[src/rtl/ternary_fabric_pkg.sv]
// Shared trit encodings and responder FSM state encoding.
// Latency: n/a (constants and types only).
// Backpressure: n/a.
package ternary_fabric_pkg;

  // Two-bit trit codes as stored in the backing SRAM.
  localparam logic [1:0] TRIT_ZERO = 2'b00;
  localparam logic [1:0] TRIT_POS  = 2'b01;
  localparam logic [1:0] TRIT_NEG  = 2'b10;
  localparam logic [1:0] TRIT_BAD  = 2'b11;

  localparam int unsigned SRAM_DW = 32;

  typedef enum logic [2:0] {
    ST_IDLE,
    ST_ISSUE,
    ST_WAIT,
    ST_RESP,
    ST_GAP
  } state_e;

endpackage

[src/rtl/trit_lane_decode.sv]
// Sanitises one 2-bit trit code: the unused code becomes zero and is flagged.
// Latency: combinational.
// Backpressure: none.
// Ports: code_i raw code; code_o sanitised code; bad_o high when code_i was illegal.
module trit_lane_decode
  import ternary_fabric_pkg::*;
(
  input  logic [1:0] code_i,
  output logic [1:0] code_o,
  output logic       bad_o
);

  always_comb begin
    code_o = TRIT_ZERO;
    bad_o  = 1'b0;
    case (code_i)
      TRIT_ZERO, TRIT_POS, TRIT_NEG: code_o = code_i;
      default:                       bad_o  = 1'b1;
    endcase
  end

endmodule

[src/rtl/frame_mem_responder.sv]
// Serves lane-word reads for the frame controller from a fixed-latency SRAM.
// Latency: mem_ready in the SRAM_LATENCY+2-th cycle after req_valid is first
//   presented in IDLE (2 cycles for an out-of-window address).
// Backpressure: none; dropping req_valid before RESP abandons the request.
// Ports: clk/reset (sync, active-high); req_valid/req_addr request in;
//   mem_ready/rd_data one-cycle response; sram_en/sram_addr/sram_rdata SRAM
//   read port; resp_count responses this frame; addr_err/trit_err sticky flags.
module frame_mem_responder
  import ternary_fabric_pkg::*;
#(
  parameter int unsigned           ADDR_WIDTH   = 32,
  parameter int unsigned           LANE_COUNT   = 15,
  parameter int unsigned           SRAM_LATENCY = 1,   // legal range 1..4
  parameter logic [ADDR_WIDTH-1:0] WIN_BASE     = '0,
  parameter logic [ADDR_WIDTH-1:0] WIN_SIZE     = ADDR_WIDTH'(32'h0001_0000)
) (
  input  logic                    clk,
  input  logic                    reset,
  input  logic                    req_valid,
  input  logic [ADDR_WIDTH-1:0]   req_addr,
  output logic                    mem_ready,
  output logic [2*LANE_COUNT-1:0] rd_data,
  output logic                    sram_en,
  output logic [ADDR_WIDTH-3:0]   sram_addr,
  input  logic [SRAM_DW-1:0]      sram_rdata,
  output logic [15:0]             resp_count,
  output logic                    addr_err,
  output logic                    trit_err
);

  localparam int unsigned DW = 2 * LANE_COUNT;
  localparam logic [1:0]  WAIT_LAST = 2'(SRAM_LATENCY - 1);

  // Window bounds carried one bit wider so WIN_BASE+WIN_SIZE cannot wrap.
  localparam logic [ADDR_WIDTH:0] WIN_LO = {1'b0, WIN_BASE};
  localparam logic [ADDR_WIDTH:0] WIN_HI = {1'b0, WIN_BASE} + {1'b0, WIN_SIZE};

  state_e                  state_q;
  logic                    req_valid_q;
  logic                    in_win_q;
  logic                    abort_q;
  logic [1:0]              wcnt_q;
  logic                    mem_ready_q;
  logic [DW-1:0]           rd_data_q;
  logic                    sram_en_q;
  logic [ADDR_WIDTH-3:0]   sram_addr_q;
  logic [15:0]             resp_count_q;
  logic                    addr_err_q;
  logic                    trit_err_q;

  logic                    in_win_d;
  logic [DW-1:0]           dec_dat_d;
  logic [LANE_COUNT-1:0]   lane_bad_d;

  assign in_win_d = ({1'b0, req_addr} >= WIN_LO) && ({1'b0, req_addr} < WIN_HI);

  for (genvar g = 0; g < LANE_COUNT; g++) begin : g_lane
    trit_lane_decode u_dec (
      .code_i (sram_rdata[2*g +: 2]),
      .code_o (dec_dat_d[2*g +: 2]),
      .bad_o  (lane_bad_d[g])
    );
  end

  // SRAM bits above the packed lanes carry nothing for this block.
  if (DW < SRAM_DW) begin : g_unused
    logic unused_hi;
    assign unused_hi = ^sram_rdata[SRAM_DW-1:DW];
  end

  always_ff @(posedge clk) begin
    if (reset) begin
      state_q      <= ST_IDLE;
      req_valid_q  <= 1'b0;
      in_win_q     <= 1'b0;
      abort_q      <= 1'b0;
      wcnt_q       <= '0;
      mem_ready_q  <= 1'b0;
      rd_data_q    <= '0;
      sram_en_q    <= 1'b0;
      sram_addr_q  <= '0;
      resp_count_q <= '0;
      addr_err_q   <= 1'b0;
      trit_err_q   <= 1'b0;
    end else begin
      req_valid_q <= req_valid;
      case (state_q)
        ST_IDLE: begin
          if (req_valid) begin
            // A fresh rise of req_valid marks a new frame.
            if (!req_valid_q) resp_count_q <= '0;
            sram_addr_q <= req_addr[ADDR_WIDTH-1:2];
            in_win_q    <= in_win_d;
            sram_en_q   <= in_win_d;
            abort_q     <= 1'b0;
            state_q     <= ST_ISSUE;
          end
        end
        ST_ISSUE: begin
          sram_en_q <= 1'b0;
          wcnt_q    <= '0;
          if (!in_win_q) begin
            addr_err_q <= 1'b1;
            if (req_valid) begin
              rd_data_q    <= '0;
              mem_ready_q  <= 1'b1;
              resp_count_q <= resp_count_q + 16'd1;
              state_q      <= ST_RESP;
            end else begin
              state_q <= ST_IDLE;
            end
          end else begin
            // The SRAM read is already launched; let it drain even if abandoned.
            abort_q <= !req_valid;
            state_q <= ST_WAIT;
          end
        end
        ST_WAIT: begin
          if (wcnt_q == WAIT_LAST) begin
            if (abort_q || !req_valid) begin
              state_q <= ST_IDLE;
            end else begin
              rd_data_q    <= dec_dat_d;
              if (|lane_bad_d) trit_err_q <= 1'b1;
              mem_ready_q  <= 1'b1;
              resp_count_q <= resp_count_q + 16'd1;
              state_q      <= ST_RESP;
            end
          end else begin
            wcnt_q <= wcnt_q + 2'd1;
            if (!req_valid) abort_q <= 1'b1;
          end
        end
        ST_RESP: begin
          mem_ready_q <= 1'b0;
          state_q     <= ST_GAP;
        end
        ST_GAP: begin
          // Gives the requester a cycle to move req_addr before IDLE samples it.
          state_q <= ST_IDLE;
        end
        default: state_q <= ST_IDLE;
      endcase
    end
  end

  assign mem_ready  = mem_ready_q;
  assign rd_data    = rd_data_q;
  assign sram_en    = sram_en_q;
  assign sram_addr  = sram_addr_q;
  assign resp_count = resp_count_q;
  assign addr_err   = addr_err_q;
  assign trit_err   = trit_err_q;

endmodule

[config.mk]
export PLATFORM = ihp-sg13g2
export DESIGN_NAME = frame_mem_responder
export DESIGN_NICKNAME = d
export VERILOG_FILES = /design/src/rtl/ternary_fabric_pkg.sv /design/src/rtl/trit_lane_decode.sv /design/src/rtl/frame_mem_responder.sv
export SDC_FILE = /design/constraint.sdc
export NUM_CORES = 1
export LEC_CHECK = 0
export ABC_AREA = 1
export BUFFER_PORTS_ARGS = -buffer_cell sg13g2_buf_2
export CORE_ASPECT_RATIO = 1.75
export CORE_MARGIN = 24
export CORE_UTILIZATION = 56
export DETAILED_ROUTE_END_ITERATION = 10
export GPL_ROUTABILITY_DRIVEN = 0
export GPL_TIMING_DRIVEN = 0
export PLACE_DENSITY_LB_ADDON = 0.15
export SLEW_MARGIN = 10
export SYNTH_ARGS = -nofsm -noshare
export SYNTH_HDL_FRONTEND = slang
export SYNTH_HIERARCHICAL = 1
export SYNTH_SLANG_ARGS = --single-unit
[constraint.sdc]
create_clock -name clk -period 3.1 [get_ports clk]
set_input_delay 0.31 -clock clk [delete_from_list [all_inputs] [get_ports clk]]
set_output_delay 0.31 -clock clk [all_outputs]
set_load 0.02 [all_outputs]
==> results_dict.tcl, run 1 <==
set metrics [dict create \
    failed_checks "fanout limit" \
    clkTransAtPathRegs_ns 0.03 \
    endpoint "resp_count[15]$_SDFFE_PP0P_" \
    drv_cap 0 \
    ys_seq_area_share_pct 54.1 \
    cp.required_ns 3.26 \
    drt-wirelength-per-cell_microns 23.4 \
    crit_fanout 8 \
    hold_depth 3 \
    fin_crit_ns 1.81 \
    drive_gt1_share_pct 32.5 \
    fin_crit_sh_pct 58.3 \
    r2r_slack_ns 1.29 \
    layout_common_cells "buf_2, dfrbpq_1, tiehi" \
    io_pins 147 \
    grt_pass1_vias 4150 \
    dieArea_sq_mm 0.0284 \
    root_buffer "buf_8" \
    cp-start-kind "flip-flop" \
    cp-end-kind "flip-flop" \
    firstDrtPassIters 4 \
    nets 860 \
    max_slew_margin_pct 88.2 \
    grt_setup_unrepaired "false" \
    slew_viol_final 0 \
    tightest_slew_ns 0.297 \
    synthCells 523 \
    design_area_sq_mm 0.0108 \
    hp-class "in2reg" \
    drc_errors 0 \
    rows 41 \
    h-tree-depth 4 \
    diodes 0 \
    finalClockSkew_ns 0.0105 \
    dpl.hpwl_microns 15600 \
    cp.arrival_ns 1.97 \
    ys_seq_elements 88 \
    grt_max_degree 17 \
    finalWirelength_microns 18700 \
    ys.flop_type "dfrbpq_1" \
    coreArea_sq_mm 0.0139 \
    overflow 0 \
    antenna_found_initial 0 \
    track_usage_pct 9.11 \
    hold_ws_ns 0.179 \
    irDropWorstVdd_uv 3480 \
    avgSynthCellArea_sq_um 15.2 \
    syn_area_sq_mm 0.00797 \
    cts_hold_repair.buffers 0 \
    timing.rr.start "state_q[2]$_SDFFE_PP0P_" \
    p_leak_nw 259 \
    antenna_left 0 \
    drv_fanout 1 \
    viasPerCell 5.17 \
    tritoncts "done" \
    rr_worst_depth 15 \
    port_buffers 141 \
    clock_latency_ns 0.30 \
    die_x_microns 138 \
    path_class "reg2reg" \
    cts_buffers 17 \
    chipHeight_microns 206 \
    clockBufferDepth 2 \
    nWellTaps 0 \
    n_fill_cell 625 \
    initial_core_util_pct 57.3 \
    fin_setup_tns_ns 0 \
    hold_viol 0 \
    place_area_sq_mm 0.0100 \
    clock-sinks 88 \
    grt_pass1_wl_microns 28500 \
    ys_warn_count 18 \
    setup_violations 0 \
    vias 4132 \
    crit_path_start "state_q[2]$_SDFFE_PP0P_" \
    drtIter0Drc 216 \
    yosys.cell_types.count 27 \
    r2r-end "resp_count[15]$_SDFFE_PP0P_" \
    mostFrequentLayoutCell "buf_2" \
    cts_setup_buffers 0 \
    power.density_mw_per_mm2 301 \
    post_cts_resized 0 \
    fin_util_pct 77.9 \
    fmax_mhz 553 \
    outcome "finished with violations" \
    syn2layout_area_growth_pct 36.0 \
]
## registers in the layout, summed over array words and instances (netlist names)
signal and flops:
in_win_q 1, abort_q 1, req_valid_q 1, sram_en 1
wcnt_q 2, trit_err 1, resp_count 16, sram_addr 30
state_q 3, rd_data 30, mem_ready 1, addr_err 1
## routing by layer
layer	vias up	global-route usage (%)	routed length (microns)
Metal2	1829	25.9	10900
Metal3	99	12.2	7200
Metal4	2	0.0492	538
Metal1	2202	-	-
Metal5	-	0	6
## cell usage after synthesis, types with 2 or more instances
master | n | area share (%)
dfrbpq_1 | 88 | 54
inv_1 | 60 | 4.1
nor2_1 | 54 | 4.9
o21ai_1 | 50 | 5.7
inv_2 | 46 | 4.2
a21oi_1 | 45 | 5.1
nor2_2 | 33 | 4.5
a22oi_1 | 32 | 4.4
nand2_1 | 29 | 2.6
buf_1 | 23 | 2.1
nand2_2 | 19 | 2.6
nor3_1 | 10 | 1.1
nand3_1 | 8 | 0.91
nor4_1 | 5 | 0.68
nor2b_1 | 4 | 0.46
nand2b_1 | 3 | 0.34
nand4_1 | 3 | 0.41
nor3_2 | 2 | 0.41
## critical path: stages, from the launching register on
cell,delay (ns)
dfrbpq_1,0.19
inv_1,0.07
nand3_1,0.20
inv_1,0.09
nor2_1,0.09
nand3b_1,0.13
buf_2,0.13
nand2_2,0.08
inv_2,0.04
buf_4,0.07
buf_1,0.14
nor2_1,0.12
nand3_1,0.13
nand2_1,0.06
nand2_1,0.07
nor2b_1,0.07
## final cells by class
class                           count  area, sq um  share of cell area, %
Clock inverter                      8         43.5                  0.402
Sequential cell                    88         4310                   39.8
Multi-Input combinational cell    303         2800                   25.8
Clock buffer                       17          749                   6.91
Tie cell                           88          639                   5.89
Inverter                          106          660                   6.09
Timing Repair Buffer              164         1450                   13.3
Buffer                             25          191                   1.76
## worst min path at each step
stage	startpoint	endpoint	slack (ns)
CTS	req_addr[15]	sram_addr[13]$_SDFFE_PP0P_	0.17
finish	req_addr[10]	sram_addr[8]$_SDFFE_PP0P_	0.18
floorplan	abort_q$_SDFFE_PP0P_	abort_q$_SDFFE_PP0P_	0.27
global placement	sram_addr[15]$_SDFFE_PP0P_	sram_addr[15]$_SDFFE_PP0P_	0.28
global route	req_addr[10]	sram_addr[8]$_SDFFE_PP0P_	0.17
detailed placement	abort_q$_SDFFE_PP0P_	abort_q$_SDFFE_PP0P_	0.28
## report_power, final
| group | internal, mW | switching [mW] |
|---|---|---|
| registers | 1.65 | 0.0321 |
| logic | 0.155 | 0.286 |
| clock network | 0.779 | 0.352 |
## per-stage QoR
| stage | std cells | total power, mW | setup slack (ns) |
|---|---|---|---|
| after global placement | 751 | 2.10 | 1.53 |
| after floorplan | 610 | 1.94 | 1.68 |
| final | 799 | 3.26 | 1.29 |
| after global routing | 799 | 3.37 | 1.08 |
| after CTS | 799 | 3.28 | 1.31 |
| after detailed placement | 774 | 2.14 | 1.34 |
## cells by family after synthesis
logic type	count (synthesis)	synth area share (%)
and+or+nand+nor	173	19.4
buffers and inverters	131	10.7
DFF	88	54.1
xor gates and xnor gates	1	0.182
AOI/OAI and AO/OA	129	15.5
other	1	0.0911
Power figures use the tool's default switching activity.
==> inputs of run 2 (changes only) <==
- CORE_UTILIZATION: 56 -> 47
- clock period: 3.1 -> 1.65 ns (I/O delays scaled with it)
==> results_dict.tcl, run 2 (same netlist as run 1, synthesis figures left out) <==
set metrics [dict create \
    outcome "finished with violations" \
    failed_checks "fanout limit" \
    crit_path_start "state_q[2]$_SDFFE_PP0P_" \
    h-tree-depth 4 \
    drv_cap 0 \
    path_class "reg2reg" \
    viasPerCell 5.05 \
    crit_fanout 8 \
    p_leak_nw 402 \
    timing.rr.start "state_q[2]$_SDFFE_PP0P_" \
    grt_max_degree 17 \
    endpoint "resp_count[14]$_SDFFE_PP0P_" \
    overflow 0 \
    intPower_mw 4.90 \
    coreArea_sq_mm 0.0164 \
    design_area_sq_mm 0.0110 \
    fin_crit_sh_pct 93.2 \
    fmax_mhz 650 \
    antenna_left 0 \
    p_switching_mw 1.29 \
    max_slew_margin_pct 86.8 \
    firstDrtPassIters 4 \
    power_mw 6.19 \
    drive_gt1_share_pct 34.6 \
    tritoncts "done" \
    io_pins 147 \
    track_usage_pct 8.16 \
    final_cells 813 \
    drt-wirelength-per-cell_microns 23.5 \
    grt_setup_unrepaired "true" \
    fin_setup_tns_ns 0 \
    place_area_sq_mm 0.0100 \
    drc_errors 0 \
    clockBufferDepth 2 \
    clkPwrFrac_pct 34.5 \
    cp-end-kind "flip-flop" \
    use_metal2_pct 22.0 \
    vias 4109 \
    fin_crit_ns 1.54 \
    mostFrequentLayoutCell "buf_2" \
    grt_use_metal4_pct 0.142 \
    r2r-end "resp_count[14]$_SDFFE_PP0P_" \
    root_buffer "buf_8" \
    cp.required_ns 1.82 \
    tightest_slew_ns 0.330 \
    nWellTaps 0 \
    comb_power_share_pct 14.2 \
    grtUsagemetal3_pct 11.7 \
    antenna_found_initial 0 \
    p_seq_share_pct 51.3 \
    layout_common_cells "buf_2, tiehi, dfrbpq_1" \
    clkTransAtPathRegs_ns 0.03 \
    clock_latency_ns 0.30 \
    syn2layout_area_growth_pct 38.1 \
    dp.cells 774 \
    drv_fanout 1 \
    dieArea_sq_mm 0.0323 \
    dpl.hpwl_microns 15900 \
    hold_ws_ns 0.0319 \
    port_buffers 141 \
    power.density_mw_per_mm2 562 \
    finalClockSkew_ns 0.0102 \
    hold_viol 0 \
    finalWirelength_microns 19100 \
    diodes 0 \
    cp-start-kind "flip-flop" \
    clock-sinks 88 \
    grt_pass1_vias 4167 \
    nets 874 \
    setup_violations 0 \
    hp-class "in2reg" \
    switching_share_pct 20.8 \
    initial_core_util_pct 48.7 \
    rr_worst_depth 15 \
    rows 44 \
    cts_buffers 17 \
    die_x_microns 146 \
    irDropWorstVdd_uv 12500 \
    slew_viol_final 0 \
    r2r_slack_ns 0.11 \
    grt-busiest-layer "Metal2" \
    chipHeight_microns 220 \
    grt_pass1_wl_microns 28800 \
    cp.arrival_ns 1.71 \
    drtIter0Drc 240 \
]
-- run 2: layout make-up --
cell class / instances / area [sq um]
buffer: 25 / 198
fill: 835 / 5360
timing repair buffer: 178 / 1560
sequential: 88 / 4320
multi-input combinational: 303 / 2830
clock inverter: 8 / 43.5
inverter: 106 / 664
clock buffer: 17 / 749
tie: 88 / 639
-- run 2: metal layers --
layer   wire [microns]  share of wire (%)
Metal5               0                  0
Metal4             402                2.1
Metal2           10800                 56
Metal3            7950                 42
-- run 2: worst min path at each step --
| stage | startpoint | depth (start not counted) | slack (ns) | end |
|---|---|---|---|---|
| after global routing | req_addr[15] | 3 | 0.002 | sram_addr[13]$_SDFFE_PP0P_ |
| after floorplan | req_addr[31] | 2 | 0.26 | sram_addr[29]$_SDFFE_PP0P_ |
| after detailed placement | abort_q$_SDFFE_PP0P_ | 2 | 0.28 | abort_q$_SDFFE_PP0P_ |
| final | req_addr[5] | 3 | 0.03 | sram_addr[3]$_SDFFE_PP0P_ |
| after CTS | req_addr[2] | 3 | 0.02 | sram_addr[0]$_SDFFE_PP0P_ |
| after global placement | sram_addr[15]$_SDFFE_PP0P_ | 2 | 0.28 | sram_addr[15]$_SDFFE_PP0P_ |
-- run 2: critical path, stage by stage (launching register included) --
cell,delay [ns]
dfrbpq_2,0.20
inv_2,0.05
nand3_1,0.14
buf_2,0.12
nor2b_1,0.11
nor2_2,0.07
nand3b_1,0.05
buf_4,0.11
nand2_2,0.07
inv_2,0.04
buf_4,0.09
buf_4,0.11
nor2_2,0.05
nand3_1,0.06
nand3_1,0.08
nor2_1,0.07
-- run 2: what timing repair did --
action                     CTS  global route
setup buffers                2            12
hold buffers                 0             0
setup endpoints to repair    2            42
pin swaps                    0             6
resized for setup            1            22
-- run 2: power groups by stage --
stage          registers (mW)  clock network (mW)  logic (mW)
3_3_place_gp             3.19                   0       0.770
4_1_cts                  3.17                2.17       0.838
6_report                 3.17                2.14       0.879
3_5_place_dp             3.20                   0       0.831
5_1_grt                  3.19                2.24       0.978
2_1_floorplan            3.27                   0       0.387
-- run 2: per-stage QoR --
step	setup slack (ns)	util, %
4_1_cts	-0.0240	66.3
2_1_floorplan	0.226	-
3_3_place_gp	0.0149	60.4
6_report	0.111	67.3
5_1_grt	-0.0522	67.3
3_5_place_dp	-0.108	61.4
==> inputs of run 3 (changes only) <==
- ABC_AREA: 1 -> default
- RECOVER_POWER: default -> 25
==> results_dict.tcl, run 3 <==
set metrics [dict create \
    outcome "finished with violations" \
    failed_checks "fanout limit" \
    synthTopCellsByCount "dfrbpq_1, nand2_1, a21oi_1, nor2_1, nor2b_1" \
    max_slew_margin_pct 87.9 \
    hold_start "req_addr[7]" \
    drt-wirelength-per-cell_microns 24.7 \
    cp.required_ns 1.83 \
    die_x_microns 146 \
    slew_viol_final 0 \
    fin_crit_ns 1.52 \
    r2r-end "rd_data[10]$_SDFFE_PP0P_" \
    grt_pass1_vias 4211 \
    h-tree-depth 4 \
    firstDrtPassIters 4 \
    overflow 0 \
    chipHeight_microns 219 \
    min_to "sram_addr[5]$_SDFFE_PP0P_" \
    setup_ws_ns 0.128 \
    layout_common_cells "buf_2, buf_1, dfrbpq_1, tiehi, nand2_1" \
    yosys-top-cells-area "dfrbpq_1, nand2_1, a21oi_1" \
    clockBufferDepth 2 \
    tritoncts "done" \
    finalWirelength_microns 18900 \
    rows 44 \
    drc_errors 0 \
    crit_fanout 8 \
    setup_violations 0 \
    drv_fanout 1 \
    viasPerCell 5.45 \
    synthCells 483 \
    pre_cts_ws_ns -0.0985 \
    yosys.cell_types.count 29 \
    grt_max_degree 17 \
    mostFrequentLayoutCell "buf_2" \
    dieArea_sq_mm 0.0318 \
    hold_ws_ns 0.0381 \
    nWellTaps 0 \
    fin_util_pct 65.8 \
    initial_core_util_pct 48.3 \
    r2r_slack_ns 0.13 \
    track_usage_pct 8.24 \
    cp-end-kind "flip-flop" \
    path_class "reg2reg" \
    syn2layout_area_growth_pct 36.3 \
    ys_seq_area_share_pct 55.1 \
    clock-sinks 88 \
    ys_seq_elements 88 \
    antenna_found_initial 0 \
    rr_worst_depth 10 \
    grt_setup_unrepaired "false" \
    hold_depth 3 \
    vias 4167 \
    coreArea_sq_mm 0.0162 \
    ys.flop_type "dfrbpq_1" \
    fmax_mhz 657 \
    timing.rr.start "state_q[1]$_SDFFE_PP0P_" \
    diodes 0 \
    hold_viol 0 \
    drive_gt1_share_pct 17.0 \
    ys_warn_count 18 \
    io_pins 147 \
    avgSynthCellArea_sq_um 16.2 \
    cp-start-kind "flip-flop" \
    finalClockSkew_ns 0.00578 \
    nets 825 \
    netlist.area_leader.share_pct 55.1 \
    clock_latency_ns 0.30 \
    cts_buffers 17 \
    yosysTopAreaCell "dfrbpq_1" \
    dpl.hpwl_microns 15700 \
    tightest_slew_ns 0.303 \
    cp.arrival_ns 1.70 \
    power.density_mw_per_mm2 513 \
    root_buffer "buf_8" \
    fin_setup_tns_ns 0 \
    p_leak_nw 402 \
    grt_pass1_wl_microns 28700 \
    clkTransAtPathRegs_ns 0.03 \
    hp-class "in2reg" \
    port_buffers 142 \
    antenna_left 0 \
    drv_cap 0 \
    syn_area_sq_mm 0.00783 \
    irDropWorstVdd_uv 6510 \
    synth.most_common_cell "dfrbpq_1" \
    fin_crit_sh_pct 92.2 \
    drtIter0Drc 195 \
]
-- run 3: cell count changes after synthesis, sizes merged, moves of 4 or more --
| cell | change |
|---|---|
| nor2 | -35 |
| a21oi | +7 |
| nor4 | +6 |
| nor3 | -6 |
| o21ai | -26 |
| and2 | +22 |
| nand4 | +4 |
| or4 | +6 |
| or2 | +4 |
| nand2 | +25 |
| nor2b | +36 |
| inv | -94 |
-- run 3: worst max-delay path by stage --
stage                                from                           to  slack [ns]  depth (start not counted)
6_report          state_q[1]$_SDFFE_PP0P_     rd_data[10]$_SDFFE_PP0P_        0.13                         10
5_1_grt           state_q[1]$_SDFFE_PP0P_     rd_data[10]$_SDFFE_PP0P_        0.03                         10
3_5_place_dp                    req_valid     rd_data[10]$_SDFFE_PP0P_        -0.1                         11
4_1_cts           state_q[1]$_SDFFE_PP0P_     rd_data[29]$_SDFFE_PP0P_        0.03                         10
2_1_floorplan  resp_count[0]$_SDFFE_PP0P_  resp_count[10]$_SDFFE_PP0P_        0.48                          5
3_3_place_gp                    req_valid     rd_data[18]$_SDFFE_PP0P_        0.33                          8
-- run 3: cell type report --
class | instances | area (sq um)
repair buffers | 169 | 1420
plain buffers | 28 | 252
clock inverters | 8 | 43.5
clock buffers | 17 | 749
multi-input cells | 354 | 3190
fillers | 849 | 5540
flip-flops and latches | 88 | 4310
inverters | 12 | 65.3
tie cells | 88 | 639
-- run 3: kinds of logic after synthesis --
kind of cell,share of synthesized area [%]
mux,0.232
simple gates,26.3
other cells,0.0927
buf+inv,4.06
flops,55.1
compound gates,14.3
-- run 3: repair_timing --
| item | 4_1_cts | 5_1_grt |
|---|---|---|
| setup buffers | 0 | 0 |
| resized for setup | 1 | 4 |
| hold buffers | 0 | 0 |
| setup endpoints to repair | 24 | 24 |
-- run 3: metal layers --
metal | GRT usage (%) | vias up | wire length [microns]
Metal1 | - | 2204 | -
Metal2 | 21.6 | 1878 | 10200
Metal3 | 12.2 | 85 | 8150
Metal4 | 0.215 | 0 | 507
Metal5 | 0 | - | 0
-- run 3: worst max-delay path, cell delays in order (launching register included) --
cell and delay (ns):
dfrbpq_1 0.21, nor2b_2 0.17, and4_1 0.20, buf_8 0.08
buf_2 0.13, nor2_2 0.07, buf_2 0.14, buf_1 0.12
buf_2 0.13, a22oi_1 0.10, nor2_1 0.05
-- run 3: through the flow --
step / std cells / total power, mW / instance area, sq um
6_report: 764 / 5.47 / 10700
5_1_grt: 764 / 5.63 / 10700
2_1_floorplan: 570 / 3.19 / 8460
3_3_place_gp: 712 / 3.34 / 9750
4_1_cts: 764 / 5.52 / 10700
3_5_place_dp: 739 / 3.37 / 9940
-- run 3: power by group --
part           internal, mW  switching, mW
sequential             2.96         0.0188
combinational         0.141          0.221
clock                  1.47          0.667
total                  4.56          0.907
